This design was run with a modified .lib file in place of the original IHP SG13G2 PDK's. Gate delays, capacitances and power were changed (see the excerpt below), so these are not the results of the original IHP SG13G2. The PDK's .lef, .gds and wire RC files are unchanged.

### src/rtl/bnn_dot_seq_ctrl.sv
// bnn_dot_seq_ctrl: issues one chunk address per cycle and accumulates the returned adder-tree sums.
// Latency: start accepted in cycle 0, reads in cycles 1..N, res_valid from cycle N+2 (cycle 1 when N=0).
// Backpressure: the result is held in DONE until res_ready; start is ignored while busy.
//
// Ports:
//   clk, rst                 clock, synchronous active-high reset
//   start, base_addr,        begin an operation (IDLE only); first chunk address
//   num_chunks               and chunk count are latched on an accepted start
//   busy                     high in any state other than IDLE
//   mem_rd_en, mem_addr      registered buffer read strobe and chunk address
//   tree_sum                 unsigned adder-tree sum, valid one cycle after mem_rd_en
//   res_valid, res_ready     result handshake to the downstream stage
//   result, overflow         accumulated dot product, sticky saturation flag
module bnn_dot_seq_ctrl #(
  parameter int ADDR_W = 10,
  parameter int CNT_W  = 11,
  parameter int SUM_W  = 21,
  parameter int ACC_W  = 32
) (
  input  logic              clk,
  input  logic              rst,
  input  logic              start,
  input  logic [ADDR_W-1:0] base_addr,
  input  logic [CNT_W-1:0]  num_chunks,
  output logic              busy,
  output logic              mem_rd_en,
  output logic [ADDR_W-1:0] mem_addr,
  input  logic [SUM_W-1:0]  tree_sum,
  output logic              res_valid,
  input  logic              res_ready,
  output logic [ACC_W-1:0]  result,
  output logic              overflow
);

  localparam int PAD_W = ACC_W + 1 - SUM_W;

  typedef enum logic [1:0] {
    IDLE  = 2'd0,
    ISSUE = 2'd1,
    DRAIN = 2'd2,
    DONE  = 2'd3
  } state_t;

  state_t              state_q, state_d;
  logic [ADDR_W-1:0]   base_q, base_d;
  logic [CNT_W-1:0]    n_q, n_d;
  // Number of reads issued so far in this operation.
  logic [CNT_W-1:0]    idx_q, idx_d;
  logic                rd_en_q, rd_en_d;
  logic [ADDR_W-1:0]   addr_q, addr_d;
  // Marks the cycle in which tree_sum carries the answer to last cycle's read.
  logic                rd_pending_q, rd_pending_d;
  logic [ACC_W-1:0]    acc_q, acc_d;
  logic                ovf_q, ovf_d;
  logic [ACC_W-1:0]    result_q, result_d;

  // One extra bit catches the carry out of the accumulator.
  logic [ACC_W:0]      sum_ext;

  assign sum_ext = {1'b0, acc_q} + {{PAD_W{1'b0}}, tree_sum};

  always_ff @(posedge clk) begin
    if (rst) begin
      state_q      <= IDLE;
      base_q       <= '0;
      n_q          <= '0;
      idx_q        <= '0;
      rd_en_q      <= 1'b0;
      addr_q       <= '0;
      rd_pending_q <= 1'b0;
      acc_q        <= '0;
      ovf_q        <= 1'b0;
      result_q     <= '0;
    end else begin
      state_q      <= state_d;
      base_q       <= base_d;
      n_q          <= n_d;
      idx_q        <= idx_d;
      rd_en_q      <= rd_en_d;
      addr_q       <= addr_d;
      rd_pending_q <= rd_pending_d;
      acc_q        <= acc_d;
      ovf_q        <= ovf_d;
      result_q     <= result_d;
    end
  end

  always_comb begin
    state_d      = state_q;
    base_d       = base_q;
    n_d          = n_q;
    idx_d        = idx_q;
    rd_en_d      = 1'b0;
    addr_d       = addr_q;
    rd_pending_d = rd_en_q;
    acc_d        = acc_q;
    ovf_d        = ovf_q;
    result_d     = result_q;

    // Accumulate the sum for the read issued last cycle; saturate on carry.
    // A saturated accumulator stays saturated since any further add either
    // carries again or adds zero.
    if (rd_pending_q) begin
      if (sum_ext[ACC_W]) begin
        acc_d = '1;
        ovf_d = 1'b1;
      end else begin
        acc_d = sum_ext[ACC_W-1:0];
      end
    end

    case (state_q)
      IDLE: begin
        if (start) begin
          acc_d  = '0;
          ovf_d  = 1'b0;
          base_d = base_addr;
          n_d    = num_chunks;
          if (num_chunks != '0) begin
            // First read goes out registered in cycle 1.
            rd_en_d = 1'b1;
            addr_d  = base_addr;
            idx_d   = {{(CNT_W-1){1'b0}}, 1'b1};
            state_d = ISSUE;
          end else begin
            result_d = '0;
            state_d  = DONE;
          end
        end
      end

      ISSUE: begin
        if (idx_q == n_q) begin
          state_d = DRAIN;
        end else begin
          rd_en_d = 1'b1;
          // Address arithmetic wraps naturally at ADDR_W bits.
          addr_d  = base_q + idx_q[ADDR_W-1:0];
          idx_d   = idx_q + 1'b1;
        end
      end

      DRAIN: begin
        // acc_d already includes the last pending sum.
        result_d = acc_d;
        idx_d    = '0;
        state_d  = DONE;
      end

      DONE: begin
        if (res_ready) begin
          state_d = IDLE;
        end
      end

      default: begin
        state_d = IDLE;
      end
    endcase
  end

  assign busy      = (state_q != IDLE);
  assign res_valid = (state_q == DONE);
  assign mem_rd_en = rd_en_q;
  assign mem_addr  = addr_q;
  assign result    = result_q;
  assign overflow  = ovf_q;

endmodule

### config.mk
export PLATFORM = ihp-sg13g2
export DESIGN_NAME = bnn_dot_seq_ctrl
export DESIGN_NICKNAME = d
export VERILOG_FILES = /design/src/rtl/bnn_dot_seq_ctrl.sv
export SDC_FILE = /design/constraint.sdc
export NUM_CORES = 1
export LEC_CHECK = 0
export BUFFER_PORTS_ARGS = -buffer_cell sg13g2_buf_2
export CORE_MARGIN = 22
export CORE_UTILIZATION = 40
export DETAILED_ROUTE_END_ITERATION = 12
export LIB_FILES = /design/modified/sg13g2_stdcell_typ_1p20V_25C.lib
export PLACE_DENSITY = 0.68
export SYNTH_ARGS = -nofsm -noshare
export SYNTH_HDL_FRONTEND = slang
export SYNTH_SLANG_ARGS = --single-unit
### constraint.sdc
create_clock -name clk -period 3.85 [get_ports clk]
set_input_delay 0.5775 -clock clk [delete_from_list [all_inputs] [get_ports clk]]
set_output_delay 0.5775 -clock clk [all_outputs]
set_load 0.01 [all_outputs]
### ihp-sg13g2_excerpts/config.mk
# From ihp-sg13g2/config.mk (excerpt)
# The design's config.mk overrides what is set with ?=.
export DONT_USE_CELLS += \
sg13g2_lgcp_1 \
sg13g2_sighold \
sg13g2_slgcp_1 \
sg13g2_dfrbp_2
export IO_PLACER_V ?= Metal2
export IO_PLACER_H ?= Metal3
export CORE_MARGIN ?= 17.5
export PLACE_DENSITY ?= 0.65
export MIN_ROUTING_LAYER    ?= Metal2
export MAX_ROUTING_LAYER    ?= Metal5
### ihp-sg13g2_excerpts/tech.lef
# From ihp-sg13g2/lef/sg13g2_tech.lef (excerpt)
LAYER Metal2
  TYPE ROUTING ;
  DIRECTION VERTICAL ;
  PITCH 0.48 ;
  WIDTH 0.20 ;
END Metal2
LAYER Metal3
  TYPE ROUTING ;
  DIRECTION HORIZONTAL ;
  PITCH 0.42 ;
  WIDTH 0.20 ;
END Metal3
LAYER Metal4
  TYPE ROUTING ;
  DIRECTION VERTICAL ;
  PITCH 0.48 ;
  WIDTH 0.20 ;
END Metal4
LAYER Metal5
  TYPE ROUTING ;
  DIRECTION HORIZONTAL ;
  PITCH 0.42 ;
  WIDTH 0.20 ;
END Metal5
# From ihp-sg13g2/lef/sg13g2_stdcell.lef (excerpt)
SITE CoreSite
  CLASS CORE ;
  SIZE 0.48 BY 3.78 ;
END CoreSite
### ihp-sg13g2_excerpts/setRC.tcl
# From ihp-sg13g2/setRC.tcl (excerpt)
# Resistance in kohm and capacitance in pF, per um of wire. Final timing uses extracted values instead.
set_layer_rc -layer Metal2 -resistance 2.53519E-03 -capacitance 1.69121E-04
set_layer_rc -layer Metal3 -resistance 1.54329E-03 -capacitance 1.82832E-04
set_layer_rc -layer Metal4 -resistance 6.31424E-04 -capacitance 1.66454E-04
set_layer_rc -layer Metal5 -resistance 6.84051E-04 -capacitance 8.57431E-05
set_wire_rc -signal -resistance 2.07259E-03 -capacitance 1.73072E-04
set_wire_rc -clock -resistance 2.48603E-03 -capacitance 1.44812E-04
### ihp-sg13g2_excerpts/modified/cells.lib
/* modified .lib: these are not the original PDK's values */
/* Excerpt of the modified library that the flow read. It holds, for a selection of cell families,
   the type with the most total area after synthesis of run 1. Some cells of the worst setup path
   after layout of run 1 are included. Some of that path's arcs have their delay table, with only
   the index points near the path's slews and loads. Of an arc's conditions, only those that set its
   delay on the path are kept. The other tables are samples, cut to their first index points. Other
   cells, attributes and tables are omitted. */
/* /design/modified/sg13g2_stdcell_typ_1p20V_25C.lib (modified) */
library (sg13g2_stdcell_typ_1p20V_25C) {
  delay_model : table_lookup;
  capacitive_load_unit (1,pf);
  leakage_power_unit : "1pW";
  time_unit : "1ns";
  voltage_unit : "1V";
  nom_voltage : 1.2;
  power_lut_template (POWER_7x7ds1) {
    variable_1 : input_transition_time;
    variable_2 : total_output_net_capacitance;
  }
  lu_table_template (TIMING_DELAY_7x7ds1) {
    variable_1 : input_net_transition;
    variable_2 : total_output_net_capacitance;
  }
  power_lut_template (passive_POWER_7x1ds1) {
    variable_1 : input_transition_time;
  }
  cell (sg13g2_a21o_2) {
    area : 14.5152;
    pin (X) {
      direction : "output";
      function : "((A1*A2)+B1)";
      timing () {
        related_pin : "A1";
        timing_sense : positive_unate;
        timing_type : combinational;
        when : "!B1";
        cell_rise (TIMING_DELAY_7x7ds1) {
          index_1 ("0.0966, 0.174");
          index_2 ("0.001, 0.0468, 0.078");
          values ( \
            "0.0868077, 0.141378, 0.172252", \
            "0.105896, 0.16147, 0.192438" \
          );
        }
      }
    }
    pin (A1) {
      direction : "input";
      capacitance : 0.00231898;
    }
    pin (A2) {
      direction : "input";
      capacitance : 0.0023139;
    }
    pin (B1) {
      direction : "input";
      capacitance : 0.00219882;
    }
  }
  cell (sg13g2_a21oi_1) {
    area : 9.072;
    cell_leakage_power : 154.544;
    pin (Y) {
      direction : "output";
      function : "!((A1*A2)+B1)";
    }
    pin (A1) {
      direction : "input";
      capacitance : 0.00241114;
    }
    pin (A2) {
      direction : "input";
      capacitance : 0.00243959;
    }
    pin (B1) {
      direction : "input";
      capacitance : 0.00230263;
    }
  }
  cell (sg13g2_and2_1) {
    area : 9.072;
    cell_leakage_power : 191.278;
    pin (X) {
      direction : "output";
      function : "(A*B)";
      timing () {
        related_pin : "A";
        timing_sense : positive_unate;
        timing_type : combinational;
        cell_rise (TIMING_DELAY_7x7ds1) {
          index_1 ("0.0186, 0.0966, 0.174");
          index_2 ("0.001, 0.0234");
          values ( \
            "0.0470712, 0.0959082", \
            "0.0699259, 0.119454", \
            "0.0849238, 0.135038" \
          );
        }
      }
    }
    pin (A) {
      direction : "input";
      capacitance : 0.00231373;
    }
    pin (B) {
      direction : "input";
      capacitance : 0.00230787;
    }
  }
  cell (sg13g2_buf_1) {
    area : 7.2576;
    pin (X) {
      direction : "output";
      function : "A";
      timing () {
        related_pin : "A";
        timing_sense : positive_unate;
        timing_type : combinational;
        cell_fall (TIMING_DELAY_7x7ds1) {
          index_1 ("0.174, 0.3294");
          index_2 ("0.039, 0.0648");
          values ( \
            "0.240212, 0.309899", \
            "0.277758, 0.347523" \
          );
        }
      }
    }
    pin (A) {
      direction : "input";
      capacitance : 0.00192388;
    }
  }
  cell (sg13g2_buf_8) {
    area : 23.5872;
    cell_leakage_power : 928.205;
    pin (X) {
      direction : "output";
      function : "A";
    }
    pin (A) {
      direction : "input";
      capacitance : 0.00728091;
    }
  }
  cell (sg13g2_dfrbpq_1) {
    area : 48.9888;
    cell_leakage_power : 581.988;
    pin (Q) {
      direction : "output";
      function : "IQ";
      timing () {
        related_pin : "CLK";
        timing_sense : non_unate;
        timing_type : rising_edge;
        cell_rise (TIMING_DELAY_7x7ds1) {
          index_1 ("0.0186, 0.0966, 0.174");
          index_2 ("0.0234, 0.039");
          values ( \
            "0.283592, 0.339036", \
            "0.332419, 0.388012", \
            "0.36512, 0.420699" \
          );
        }
      }
    }
    pin (CLK) {
      direction : "input";
      capacitance : 0.00288047;
      internal_power () {
        rise_power (passive_POWER_7x1ds1) {
          index_1 ("0.0186, 0.0966, 0.174");
          values ( \
            "0.0100526, 0.00970106, 0.00972508" \
          );
        }
      }
    }
    pin (D) {
      direction : "input";
      capacitance : 0.0014764;
    }
    pin (RESET_B) {
      direction : "input";
      capacitance : 0.00529013;
    }
    ff (IQ,IQN) {
      clear : "RESET_B'";
      clocked_on : "CLK";
      next_state : "D";
    }
  }
  cell (sg13g2_inv_1) {
    area : 5.4432;
    cell_leakage_power : 161.288;
    pin (Y) {
      direction : "output";
      function : "!(A)";
      timing () {
        related_pin : "A";
        timing_sense : negative_unate;
        timing_type : combinational;
        cell_rise (TIMING_DELAY_7x7ds1) {
          index_1 ("0.0186, 0.0966, 0.174");
          index_2 ("0.001, 0.0234");
          values ( \
            "0.0232381, 0.0959335", \
            "0.0450117, 0.143938", \
            "0.055889, 0.181964" \
          );
        }
      }
    }
    pin (A) {
      direction : "input";
      capacitance : 0.00255203;
    }
  }
  cell (sg13g2_mux2_1) {
    area : 18.144;
    cell_leakage_power : 367.045;
    pin (X) {
      direction : "output";
      function : "(!S*A0)+(S*A1)";
      timing () {
        related_pin : "A0";
        timing_sense : positive_unate;
        timing_type : combinational;
        cell_rise (TIMING_DELAY_7x7ds1) {
          index_1 ("0.0186, 0.0966");
          index_2 ("0.001, 0.0234");
          values ( \
            "0.0824283, 0.156109", \
            "0.119481, 0.193509" \
          );
        }
      }
    }
    pin (A0) {
      direction : "input";
      capacitance : 0.00261372;
    }
    pin (A1) {
      direction : "input";
      capacitance : 0.00271153;
    }
    pin (S) {
      direction : "input";
      capacitance : 0.00474729;
    }
  }
  cell (sg13g2_nand2_1) {
    area : 7.2576;
    cell_leakage_power : 177.928;
    pin (Y) {
      direction : "output";
      function : "!(A*B)";
      internal_power () {
        related_pin : "B";
        rise_power (POWER_7x7ds1) {
          index_1 ("0.0186, 0.0966, 0.174");
          index_2 ("0.001, 0.0234");
          values ( \
            "0.00170715, 0.00183627", \
            "0.00157364, 0.00171714", \
            "0.00167546, 0.00166317" \
          );
        }
      }
    }
    pin (A) {
      direction : "input";
      capacitance : 0.00222217;
    }
    pin (B) {
      direction : "input";
      capacitance : 0.00229315;
    }
  }
  cell (sg13g2_nand4_1) {
    area : 10.8864;
    pin (Y) {
      direction : "output";
      function : "!(A*B*C*D)";
      timing () {
        related_pin : "D";
        timing_sense : negative_unate;
        timing_type : combinational;
        cell_fall (TIMING_DELAY_7x7ds1) {
          index_1 ("0.0186, 0.0966");
          index_2 ("0.001, 0.0234");
          values ( \
            "0.0945702, 0.297415", \
            "0.124025, 0.330583" \
          );
        }
      }
    }
    pin (A) {
      direction : "input";
      capacitance : 0.00221069;
    }
    pin (B) {
      direction : "input";
      capacitance : 0.00231796;
    }
    pin (C) {
      direction : "input";
      capacitance : 0.00233238;
    }
    pin (D) {
      direction : "input";
      capacitance : 0.00230949;
    }
  }
  cell (sg13g2_nor2_1) {
    area : 7.2576;
    cell_leakage_power : 105.313;
    pin (Y) {
      direction : "output";
      function : "!(A+B)";
      timing () {
        related_pin : "A";
        timing_sense : negative_unate;
        timing_type : combinational;
        cell_rise (TIMING_DELAY_7x7ds1) {
          index_1 ("0.0186, 0.0966");
          index_2 ("0.001, 0.0234, 0.039");
          values ( \
            "0.0343973, 0.141792, 0.215411", \
            "0.0538007, 0.167313, 0.241179" \
          );
        }
      }
    }
    pin (A) {
      direction : "input";
      capacitance : 0.00270621;
    }
    pin (B) {
      direction : "input";
      capacitance : 0.00259796;
    }
  }
  cell (sg13g2_o21ai_1) {
    area : 9.072;
    cell_leakage_power : 167.165;
    pin (Y) {
      direction : "output";
      function : "!((A1+A2)*B1)";
      timing () {
        related_pin : "A1";
        timing_sense : negative_unate;
        timing_type : combinational;
        cell_rise (TIMING_DELAY_7x7ds1) {
          index_1 ("0.0966, 0.174, 0.3294");
          index_2 ("0.001, 0.0234");
          values ( \
            "0.0734182, 0.197145", \
            "0.0876907, 0.218499", \
            "0.107939, 0.257581" \
          );
        }
      }
      internal_power () {
        related_pin : "B1";
        rise_power (POWER_7x7ds1) {
          index_1 ("0.0186, 0.0966, 0.174");
          index_2 ("0.001, 0.0234");
          values ( \
            "0.00112199, 0.00146223", \
            "0.00102038, 0.00130586", \
            "0.00111862, 0.00121003" \
          );
        }
      }
    }
    pin (A1) {
      direction : "input";
      capacitance : 0.0034727;
    }
    pin (A2) {
      direction : "input";
      capacitance : 0.00344082;
    }
    pin (B1) {
      direction : "input";
      capacitance : 0.00330592;
    }
  }
  cell (sg13g2_or2_1) {
    area : 9.072;
    cell_leakage_power : 155.108;
    pin (X) {
      direction : "output";
      function : "(A+B)";
      timing () {
        related_pin : "A";
        timing_sense : positive_unate;
        timing_type : combinational;
        cell_rise (TIMING_DELAY_7x7ds1) {
          index_1 ("0.0186, 0.0966");
          index_2 ("0.001, 0.0234");
          values ( \
            "0.0417114, 0.0905323", \
            "0.0692125, 0.118421" \
          );
        }
      }
    }
    pin (A) {
      direction : "input";
      capacitance : 0.00239469;
    }
    pin (B) {
      direction : "input";
      capacitance : 0.00222821;
    }
  }
  cell (sg13g2_tiehi) {
    area : 7.2576;
    cell_leakage_power : 121.939;
    pin (L_HI) {
      direction : "output";
      function : "1";
    }
  }
  cell (sg13g2_xnor2_1) {
    area : 14.5152;
    cell_leakage_power : 346.685;
    pin (Y) {
      direction : "output";
      function : "!(A^B)";
    }
    pin (A) {
      direction : "input";
      capacitance : 0.00618397;
    }
    pin (B) {
      direction : "input";
      capacitance : 0.00559714;
    }
  }
  cell (sg13g2_xor2_1) {
    area : 14.5152;
    pin (X) {
      direction : "output";
      function : "(A^B)";
      timing () {
        related_pin : "B";
        timing_sense : non_unate;
        timing_type : combinational;
        cell_fall (TIMING_DELAY_7x7ds1) {
          index_1 ("0.0966, 0.174, 0.3294, 0.6408");
          index_2 ("0.001, 0.0234");
          values ( \
            "0.0861999, 0.221924", \
            "0.109296, 0.26865", \
            "0.141198, 0.342371", \
            "0.185647, 0.452421" \
          );
        }
      }
    }
    pin (A) {
      direction : "input";
      capacitance : 0.0063198;
    }
    pin (B) {
      direction : "input";
      capacitance : 0.00564917;
    }
  }
}
Results with the modified .lib:
* The excerpt's cells in the synthesized netlist of run 1
Instances and area:
- dfrbpq_1 | number 111, area 5437.8 µm²
- nand2_1 | number 132, area 958.0 µm²
- o21ai_1 | number 89, area 807.4 µm²
- a21oi_1 | number 79, area 716.7 µm²
- xnor2_1 | number 47, area 682.2 µm²
- nor2_1 | number 71, area 515.3 µm²
- buf_8 | number 13, area 306.6 µm²
- buf_1 | number 41, area 297.6 µm²
- and2_1 | number 30, area 272.2 µm²
- nand4_1 | number 23, area 250.4 µm²
- or2_1 | number 20, area 181.4 µm²
- inv_1 | number 33, area 179.6 µm²
- mux2_1 | number 6, area 108.9 µm²
- xor2_1 | number 7, area 101.6 µm²
- a21o_2 | number 2, area 29.0 µm²
- tiehi | number 1, area 7.3 µm²
- types not in the excerpt (25) | number 221, area 2717.6 µm²
- all cells | number 926, area 13569.5 µm²

* Worst setup path after layout of run 1, arc by arc
Extracted parasitics: loads include the wires, and delays are computed at the effective capacitance, not at the whole load.
Launch: kind register to register, clock arrival at the launching flip-flop 0.3446 ns
Arcs:
- dfrbpq_1 | timing arc CLK -> Q, edge in and out rise -> rise, wire delay to the input 0.0000 ns, input slew 0.0362 ns, output load 0.0386 pF, arc delay 0.3479 ns
- xor2_1 | timing arc B -> X, edge in and out rise -> fall, wire delay to the input 0.0016 ns, input slew 0.2070 ns, output load 0.0064 pF, arc delay 0.1564 ns
- nand4_1 | timing arc C -> Y, edge in and out fall -> rise, wire delay to the input 0.0000 ns, input slew 0.1118 ns, output load 0.0061 pF, arc delay 0.0985 ns
- nand4_1 | timing arc D -> Y, edge in and out rise -> fall, wire delay to the input 0.0000 ns, input slew 0.0706 ns, output load 0.0219 pF, arc delay 0.3053 ns
- o21ai_1 | timing arc A2 -> Y, edge in and out fall -> rise, wire delay to the input 0.0004 ns, input slew 0.3020 ns, output load 0.0089 pF, arc delay 0.1588 ns
- a21o_2 | timing arc A1 -> X, edge in and out rise -> rise, wire delay to the input 0.0001 ns, input slew 0.1217 ns, output load 0.0115 pF, arc delay 0.1056 ns
- nand3_1 | timing arc C -> Y, edge in and out rise -> fall, wire delay to the input 0.0001 ns, input slew 0.0297 ns, output load 0.0261 pF, arc delay 0.2425 ns
- buf_1 | timing arc A -> X, edge in and out fall -> fall, wire delay to the input 0.0004 ns, input slew 0.2744 ns, output load 0.0399 pF, arc delay 0.2663 ns
- o21ai_1 | timing arc A1 -> Y, edge in and out fall -> rise, wire delay to the input 0.0006 ns, input slew 0.1574 ns, output load 0.0036 pF, arc delay 0.0996 ns
- mux2_1 | timing arc A0 -> X, edge in and out rise -> rise, wire delay to the input 0.0000 ns, input slew 0.0643 ns, output load 0.0081 pF, arc delay 0.1275 ns
- o21ai_1 | timing arc A1 -> Y, edge in and out rise -> fall, wire delay to the input 0.0000 ns, input slew 0.0519 ns, output load 0.0017 pF, arc delay 0.0469 ns
At the end point: data arrival time 2.3033 ns, required time 4.0480 ns, setup slack 1.7447 ns

Results with the modified .lib:
==> run summary, run 1 <==
# H-tree levels - 4
NetSw - 0.6150 mW
Antenna Nets Post-Route - 0
Gate Count Post-Synth - 926
max-fanout violation count - 1
RSZ-0062 raised after global routing - no
Worst-Margin Slew - 0.3162 ns
Die ar. - 0.05207 sq mm
crit end category - flip-flop
Initial Util - 40.68%
sequential power share - 58.2%
insertion delay of the later-clocked pin in the worst-skew pair - 0.35 ns
Via Count - 6524
P&R area growth vs syn - 11.59%
r2r endpoint - result[6]
Synthesis Warnings - 1
tapcell count - 0
Buffers on Ports - 91
Finished Core Util - 45.40%
reg2reg setup slack - 1.74 ns
status - finished, violations left
CTS root buffer - buf_8
CP max FO - 8
initial antenna violation count - 0
io pins - 92
first-pass GRT wire length - 41880 um
share of post-route cells with drive strength above 1 - 12.28%
DRT iter0 DRCs - 363
# hold bufs at CTS - 0
core area - 0.03336 sq mm
die width - 228.2 um
row count - 48
post-synth top area share - 40.07%
worst slack, placed - 1.439 ns
post-DP HPWL - 21580 um
Cell Chain, Critical Path - xor2_1 -> nand4_1 -> nand4_1 -> o21ai_1 -> a21o_2 -> nand3_1 -> buf_1 -> o21ai_1 -> mux2_1 -> o21ai_1
VDD IR-drop max - 3.038 mV
Post-synth top flop - dfrbpq_1
Crit path arrival time - 2.30 ns
Synth cell types - 41
DR vias/cell - 5.936
WP data required - 4.05 ns
Finish-stage setup viols - 0
Final min period - 2.105 ns
clock network power share - 27.3%
fmax - 475.0 MHz
crit path kind - reg2reg
routed wire length - 26880 um
Hold WC Path Type - reg2reg
fin cells - 1099
max incr delay on CP - 0.35 ns
first-pass detailed-route iteration total - 4
PnR worst setup slack - 1.745 ns
CTS tree - built
Seq/Total Area, Yosys - 40.07%
internal power - 2.038 mW
mapped cell area - 0.01357 sq mm
Max-Cap Viols - 0
# clock sinks - 111
syn_area_per_cell - 14.65 sq um
Crit path max-delay family - simple AND/OR/NAND/NOR gates
synthesized flop and latch total - 111
register area - 0.005438 sq mm
cell with the most instances after synthesis - nand2_1
setup bufs post-CTS - 0
Buf/Inv on CP - 1
largest net degree at the start of global routing - 17
switching portion of total power - 23.16%
number of nets at the end of the flow - 1146
worst hold stages - 2
Reg2Reg Depth - 10
vias in the first global route - 6512
Slew Limit Fails - 0
Post-CTS Resized - 0
combined area of the multi-input logic cells - 0.006782 sq mm
clock-pin slew on the worst setup and hold paths - 0.04 ns
top cells by area, synth - dfrbpq_1 (40%), nand2_1 (7.1%), o21ai_1 (6.0%)
leading area contributor after synthesis - dfrbpq_1
GRT Overall Usage - 6.953%
Synth top cells by count - nand2_1 (132), dfrbpq_1 (111), o21ai_1 (89)
Final Cycle Share - 54.68%
GPL Wtd Cong - 0.4982
final hold vios - 0
slew margin rel. - 87.39%
Remaining DRCs - 0
Hold Path End - result[20]
fill count - 2082
failing checks - max-fanout violations
Fin Setup TNS - 0 ns
Reg2Reg Launch Point - acc_q[5]
# diodes - 0
Comb power frac - 14.4%
Remaining Overflow, GRT - 0
WL per Instance - 24.46 um
Max Root-Sink Buffers - 2
CP dominant cell by count - o21ai_1
post-placement cell count - 1081
die outline height - 228.2 um
Leak - 2382 nW
Worst setup SP type - flip-flop
Num CTS Buffers - 17
CP max stage cell - dfrbpq_1
worst min-delay path startpoint - result[20]
Cell Pwr Density - 175.4 mW/mm^2
Max Clock Skew - 0.007245 ns
[worst max-delay path by stage]
stage | start | endpoint | slack [ns] | cells past startpoint
3_3_place_gp | tree_sum[5] | result[6] | 1.51 | 11
6_report | acc_q[5] | result[6] | 1.74 | 10
2_1_floorplan | tree_sum[9] | result[25] | 1.91 | 13
4_1_cts | acc_q[5] | result[6] | 1.78 | 10
5_1_grt | acc_q[5] | result[5] | 1.56 | 10
3_5_place_dp | tree_sum[5] | result[6] | 1.44 | 11
[tightest hold or removal path: cells and delay by family, from the launching register on]
kind | cells | cell delay (ns)
compound gates | 1 | 0.03
flops | 1 | 0.22
simple gates | 1 | 0.04
[final cells by class]
| type | count | area share [%] |
|---|---|---|
| Clock buffer | 18 | 5.044 |
| Sequential cell | 111 | 35.91 |
| Tie cell | 111 | 5.320 |
| Timing Repair Buffer | 139 | 7.752 |
| Inverter | 33 | 1.186 |
| Multi-Input combinational cell | 687 | 44.79 |
[per-layer routing]
layer / GRT usage [%] / wire length, um
Metal3: 10.61 / 11270
Metal4: 0.09367 / 620
Metal2: 17.94 / 14990
Metal5: 0 / 0
[per-stage QoR]
step	cell area, sq um	power [mW]	hold slack, ns
floorplan	14370	1.844	0.3155
global placement	14380	1.941	0.3225
detailed placement	14380	1.947	0.3241
CTS	15140	2.681	0.3383
global route	15140	2.775	0.3440
finish	15140	2.656	0.3363
[sequential cells by signal, summed over array words and instances, names as in the netlist]
| register | flops |
|---|---|
| mem_addr | 10 |
| base_q | 10 |
| mem_rd_en | 1 |
| state_q | 2 |
| overflow | 1 |
| idx_q | 11 |
| rd_pending_q | 1 |
| result | 32 |
| n_q | 11 |
| acc_q | 32 |
[layout by cell type, fill, tap and decap left out, types with 19 or more instances in the layout]
cell,instances
tiehi,111
buf_1,48
nand3_1,33
or2_1,20
nand2_1,132
dfrbpq_1,111
xnor2_1,47
nor2_1,71
and2_1,30
o21ai_1,89
buf_2,91
and3_1,19
a21oi_1,79
inv_1,33
nand4_1,23
a21o_1,22
[kinds of logic after synthesis]
family	count (synthesis)	synth area share [%]
AOI/OAI and AO/OA	221	16.34
xor gates and xnor gates	54	5.776
buffers and inverters	127	9.895
DFF	111	40.07
muxes	6	0.8023
other	1	0.05348
and+or+nand+nor	406	27.06
[power by group through the flow]
stage | Combinational [mW] | Clock [mW] | Sequential [mW]
after floorplan | 0.297 | 0 | 1.55
after global placement | 0.378 | 0 | 1.56
after detailed placement | 0.383 | 0 | 1.56
after CTS | 0.385 | 0.749 | 1.55
after global routing | 0.439 | 0.782 | 1.55
final | 0.384 | 0.726 | 1.55
Power figures use the tool's default switching activity.
==> inputs of run 2 (changes only) <==
==> constraint.sdc (replaced) <==
create_clock -name clk -period 2 [get_ports clk]
set_input_delay 0.3 -clock clk [delete_from_list [all_inputs] [get_ports clk]]
set_output_delay 0.3 -clock clk [all_outputs]
set_load 0.01 [all_outputs]
Results with the modified .lib:
==> run 2 against run 1 <==
Effect of this change: the flow still finishes with violations (max-fanout violations); clock-buffer cell count is the same; fmax grew 16%; global-route usage is essentially flat; worst setup slack lost 1.6 ns; total power grew 93%; core utilization grew 0.29 points; register-to-register slack lost 1.6 ns; sequential cell count is the same; critical endpoint unchanged; largest power group unchanged.
==> run summary, run 2 (synthesized netlist as in run 1, its figures left out) <==
PnR worst setup slack - 0.1839 ns
Die ar. - 0.05207 sq mm
most frequent cells in the layout - nand2_1 (132), dfrbpq_1 (111), tiehi (111), buf_2 (96), o21ai_1 (89)
# clock sinks - 111
r2r endpoint - result[6]
CP max FO - 7
routed wire length - 26980 um
crit path kind - reg2reg
CTS tree - built
Leak - 2373 nW
WP data required - 2.18 ns
Worst-Margin Slew - 0.3224 ns
worst min-delay path startpoint - base_addr[0]
Remaining DRCs - 0
Finish-stage setup viols - 0
slew margin rel. - 87.14%
die width - 228.2 um
DRT iter0 DRCs - 339
final hold vios - 0
Max Clock Skew - 0.007855 ns
# hold bufs at CTS - 0
row count - 48
Setup crit start - acc_q[5]
post-DP HPWL - 21850 um
insertion delay of the later-clocked pin in the worst-skew pair - 0.35 ns
Num CTS Buffers - 17
GPL Wtd Cong - 0.4971
status - finished, violations left
Buffers on Ports - 91
Antenna Nets Post-Route - 0
Slew Limit Fails - 0
Hold Path End - base_q[0]
Initial Util - 40.68%
Cell Pwr Density - 336.6 mW/mm^2
Remaining Overflow, GRT - 0
reg2reg setup slack - 0.18 ns
Post-CTS Resized - 0
io pins - 92
failing checks - max-fanout violations
Worst setup SP type - flip-flop
Crit path arrival time - 2.00 ns
setup bufs post-CTS - 0
max-fanout violation count - 1
# diodes - 0
share of post-route cells with drive strength above 1 - 12.60%
Final Instance Area - 0.01524 sq mm
worst slack, placed - 0.1079 ns
Final Cycle Share - 90.81%
Reg2Reg Depth - 10
vias in the first global route - 6635
fin cells - 1111
initial antenna violation count - 0
Max Root-Sink Buffers - 2
Reg2Reg Launch Point - acc_q[5]
VDD IR-drop max - 12.72 mV
P&R area growth vs syn - 12.30%
core area - 0.03336 sq mm
first-pass detailed-route iteration total - 4
Final min period - 1.816 ns
Hold WC Path Type - in2reg
area post-placement - 0.01448 sq mm
worst hold stages - 3
largest net degree at the start of global routing - 17
DR vias/cell - 6.007
GRT Overall Usage - 6.951%
CTS root buffer - buf_8
Max-Cap Viols - 0
fmax - 550.6 MHz
Fin Setup TNS - 0 ns
RSZ-0062 raised after global routing - no
die outline height - 228.2 um
# H-tree levels - 4
clock-pin slew on the worst setup and hold paths - 0.04 ns
WL per Instance - 24.28 um
Via Count - 6674
number of nets at the end of the flow - 1158
Final Total Pwr - 5.130 mW
crit end category - flip-flop
commonest non-fill, non-tap cell in the layout - nand2_1
post-placement cell count - 1093
first-pass GRT wire length - 41980 um
tapcell count - 0
[run 2: where the power goes]
part / internal (mW) / total, mW / switching (mW)
clock network: 0.780 / 1.41 / 0.627
registers: 2.90 / 2.98 / 0.0766
logic: 0.247 / 0.742 / 0.495
[run 2: layout make-up]
| class | count | area (sq um) |
|---|---|---|
| Tie cell | 111 | 805.6 |
| Clock buffer | 18 | 763.9 |
| Inverter | 33 | 179.6 |
| Multi-Input combinational cell | 687 | 6782 |
| Sequential cell | 111 | 5438 |
| Fill cell | 2071 | 18120 |
| Timing Repair Buffer | 151 | 1270 |
[run 2: per-stage QoR]
| stage | utilization [%] | hold slack (ns) |
|---|---|---|
| 2_1_floorplan | - | 0.3155 |
| 3_3_place_gp | 43.40 | 0.3240 |
| 3_5_place_dp | 43.40 | 0.3285 |
| 4_1_cts | 45.69 | 0.1114 |
| 5_1_grt | 45.69 | 0.1021 |
| 6_report | 45.69 | 0.1349 |
[run 2: worst max-delay path by stage]
stage                     slack [ns]  cells after the start          to
final                           0.18                     10   result[6]
after global placement          0.18                     11   result[6]
after CTS                       0.20                     10   result[6]
after floorplan                 0.34                     13  result[25]
after global routing           0.002                      9    idx_q[1]
after detailed placement        0.11                     11   result[6]
[run 2: worst max-delay path, cell delays in order, from the launching register on]
cell      delay, ns
dfrbpq_1       0.32
xor2_1         0.20
nand4_1        0.21
nor3_2         0.13
o21ai_1        0.08
a21o_2         0.10
nand3_1        0.08
buf_1          0.24
o21ai_1        0.09
mux2_1         0.14
o21ai_1        0.07
[run 2: metal layers]
layer / wire, um / up-vias / GRT usage, %
Metal2: 14800 / 3026 / 17.87
Metal4: 698 / 4 / 0.04258
Metal5: 26 / - / 0.02009
Metal1: - / 3502 / -
Metal3: 11460 / 142 / 10.68
==> inputs of run 3 (changes only) <==
--- a/config.mk
+++ b/config.mk
@@ -7,10 +7,10 @@
 export LEC_CHECK = 0
 export BUFFER_PORTS_ARGS = -buffer_cell sg13g2_buf_2
 export CORE_MARGIN = 22
-export CORE_UTILIZATION = 40
+export CORE_UTILIZATION = 52
 export DETAILED_ROUTE_END_ITERATION = 12
 export LIB_FILES = /design/modified/sg13g2_stdcell_typ_1p20V_25C.lib
-export PLACE_DENSITY = 0.68
+export PLACE_DENSITY = 0.82
 export SYNTH_ARGS = -nofsm -noshare
 export SYNTH_HDL_FRONTEND = slang
 export SYNTH_SLANG_ARGS = --single-unit
Results with the modified .lib:
==> run 3 against run 2 <==
Effect of this change: the run still ends with max-fanout violations unresolved; cell count unchanged; fmax shrank 1.5%; sequential share of layout area unchanged; hold slack gained 0.0018 ns; sequential power barely moved; sequential cell count did not move; highest routed layer is now Metal4.
==> run summary, run 3 (synthesized netlist as in run 1, its figures left out) <==
Final Cycle Share - 92.19%
failing checks - max-fanout violations
Worst-Margin Slew - 0.3129 ns
# hold bufs at CTS - 0
P&R area growth vs syn - 12.30%
Hold WC Path Type - in2reg
CP max FO - 8
Finish-stage setup viols - 0
slew margin rel. - 87.52%
max incr delay on CP - 0.33 ns
most frequent cells in the layout - nand2_1 (132), dfrbpq_1 (111), tiehi (111), buf_2 (96), o21ai_1 (89)
Leak - 1379 nW
die outline height - 205.5 um
Remaining Overflow, GRT - 0
commonest non-fill, non-tap cell in the layout - nand2_1
max-fanout violation count - 1
Metal3 usage - 12.62%
share of post-route cells with drive strength above 1 - 12.60%
WP data required - 2.19 ns
die width - 205.5 um
CP dominant cell by count - o21ai_1
GRT Max-Usage Layer - Metal2
io pins - 92
number of nets at the end of the flow - 1158
Final min period - 1.844 ns
status - finished, violations left
post-DP HPWL - 21110 um
Die ar. - 0.04225 sq mm
routed wl Metal4 - 739 um
Remaining DRCs - 0
fmax - 542.3 MHz
crit path kind - reg2reg
Max Clock Skew - 0.006450 ns
WL per Instance - 23.68 um
routed wire length - 26310 um
# clock sinks - 111
first-pass GRT wire length - 41310 um
crit end category - flip-flop
VDD IR-drop max - 6.501 mV
DRT iter0 DRCs - 342
fill count - 1402
Max-Cap Viols - 0
Fin Setup TNS - 0 ns
first-pass detailed-route iteration total - 4
clock-pin slew on the worst setup and hold paths - 0.04 ns
tapcell count - 0
# diodes - 0
largest net degree at the start of global routing - 17
core area - 0.02560 sq mm
Cell Chain, Critical Path - xor2_1 -> nand4_1 -> nor3_2 -> o21ai_1 -> a21o_2 -> nand3_1 -> buf_1 -> o21ai_1 -> mux2_1 -> o21ai_1
register area - 0.005438 sq mm
Via Count - 6678
CP max stage cell - dfrbpq_1
Crit path arrival time - 2.03 ns
Num CTS Buffers - 17
Initial Util - 53.00%
Metal2 usage - 21.75%
Antenna Nets Post-Route - 0
RSZ-0062 raised after global routing - no
vias in the first global route - 6599
Final Total Pwr - 5.110 mW
Buffers on Ports - 91
Metal4 Use GR - 0%
Worst setup SP type - flip-flop
area post-placement - 0.01447 sq mm
wl on Metal2 - 14620 um
insertion delay of the later-clocked pin in the worst-skew pair - 0.35 ns
Final Instance Area - 0.01524 sq mm
Hold Worst Slack - 0.1367 ns
Slew Limit Fails - 0
# H-tree levels - 4
Cell Pwr Density - 335.3 mW/mm^2
Max Root-Sink Buffers - 2
Metal3 wire length - 10960 um
CTS tree - built
Finished Core Util - 59.52%
final hold vios - 0
initial antenna violation count - 0
GPL Wtd Cong - 0.5094
GRT Overall Usage - 8.335%
CTS root buffer - buf_8
combined area of the multi-input logic cells - 0.006782 sq mm
DR vias/cell - 6.011
row count - 42
-- run 3: cell type report --
cell class | instances | area share, %
multi-input combinational | 687 | 44.51
sequential | 111 | 35.68
timing repair buffer | 151 | 8.334
tie | 111 | 5.286
clock buffer | 18 | 5.013
inverter | 33 | 1.179
-- run 3: where the power goes --
part           switching, mW  internal, mW
Combinational          0.496         0.247
Sequential            0.0800          2.90
Clock                  0.604         0.780
Total                   1.18          3.93
-- run 3: through the flow --
step | setup slack [ns] | instances
finish | 0.1561 | 1111
global route | 0.01669 | 1111
CTS | 0.1258 | 1111
detailed placement | 0.05273 | 1093
global placement | 0.1674 | 1093
floorplan | 0.3380 | 1036
-- run 3: critical path, delay by kind of cell (launching register included) --
family / cells / cell delay (ns)
and+or+nand+nor: 3 / 0.40
AOI/OAI and AO/OA: 4 / 0.34
DFF: 1 / 0.33
buffers and inverters: 1 / 0.26
xor gates and xnor gates: 1 / 0.20
muxes: 1 / 0.14
-- run 3: final timing paths --
| check | end | depth (start not counted) | slack (ns) | startpoint |
|---|---|---|---|---|
| worst max-delay path | result[6] | 10 | 0.16 | acc_q[5] |
| worst min-delay path | base_q[4] | 3 | 0.14 | base_addr[4] |
| worst max register to register | result[6] | 10 | 0.16 | acc_q[5] |
| worst min register to register | rd_pending_q | 1 | 0.32 | mem_rd_en |
-- run 3: routing by layer --
metal,share of wire [%],up-vias
Metal1,-,3507
Metal3,42,158
Metal4,2.8,0
Metal5,0,-
Metal2,56,3013
-- run 3: what timing repair did --
item                                    CTS  global route
resized for setup                         0             1
endpoints found under the setup margin    0             1
setup buffers                             0             0
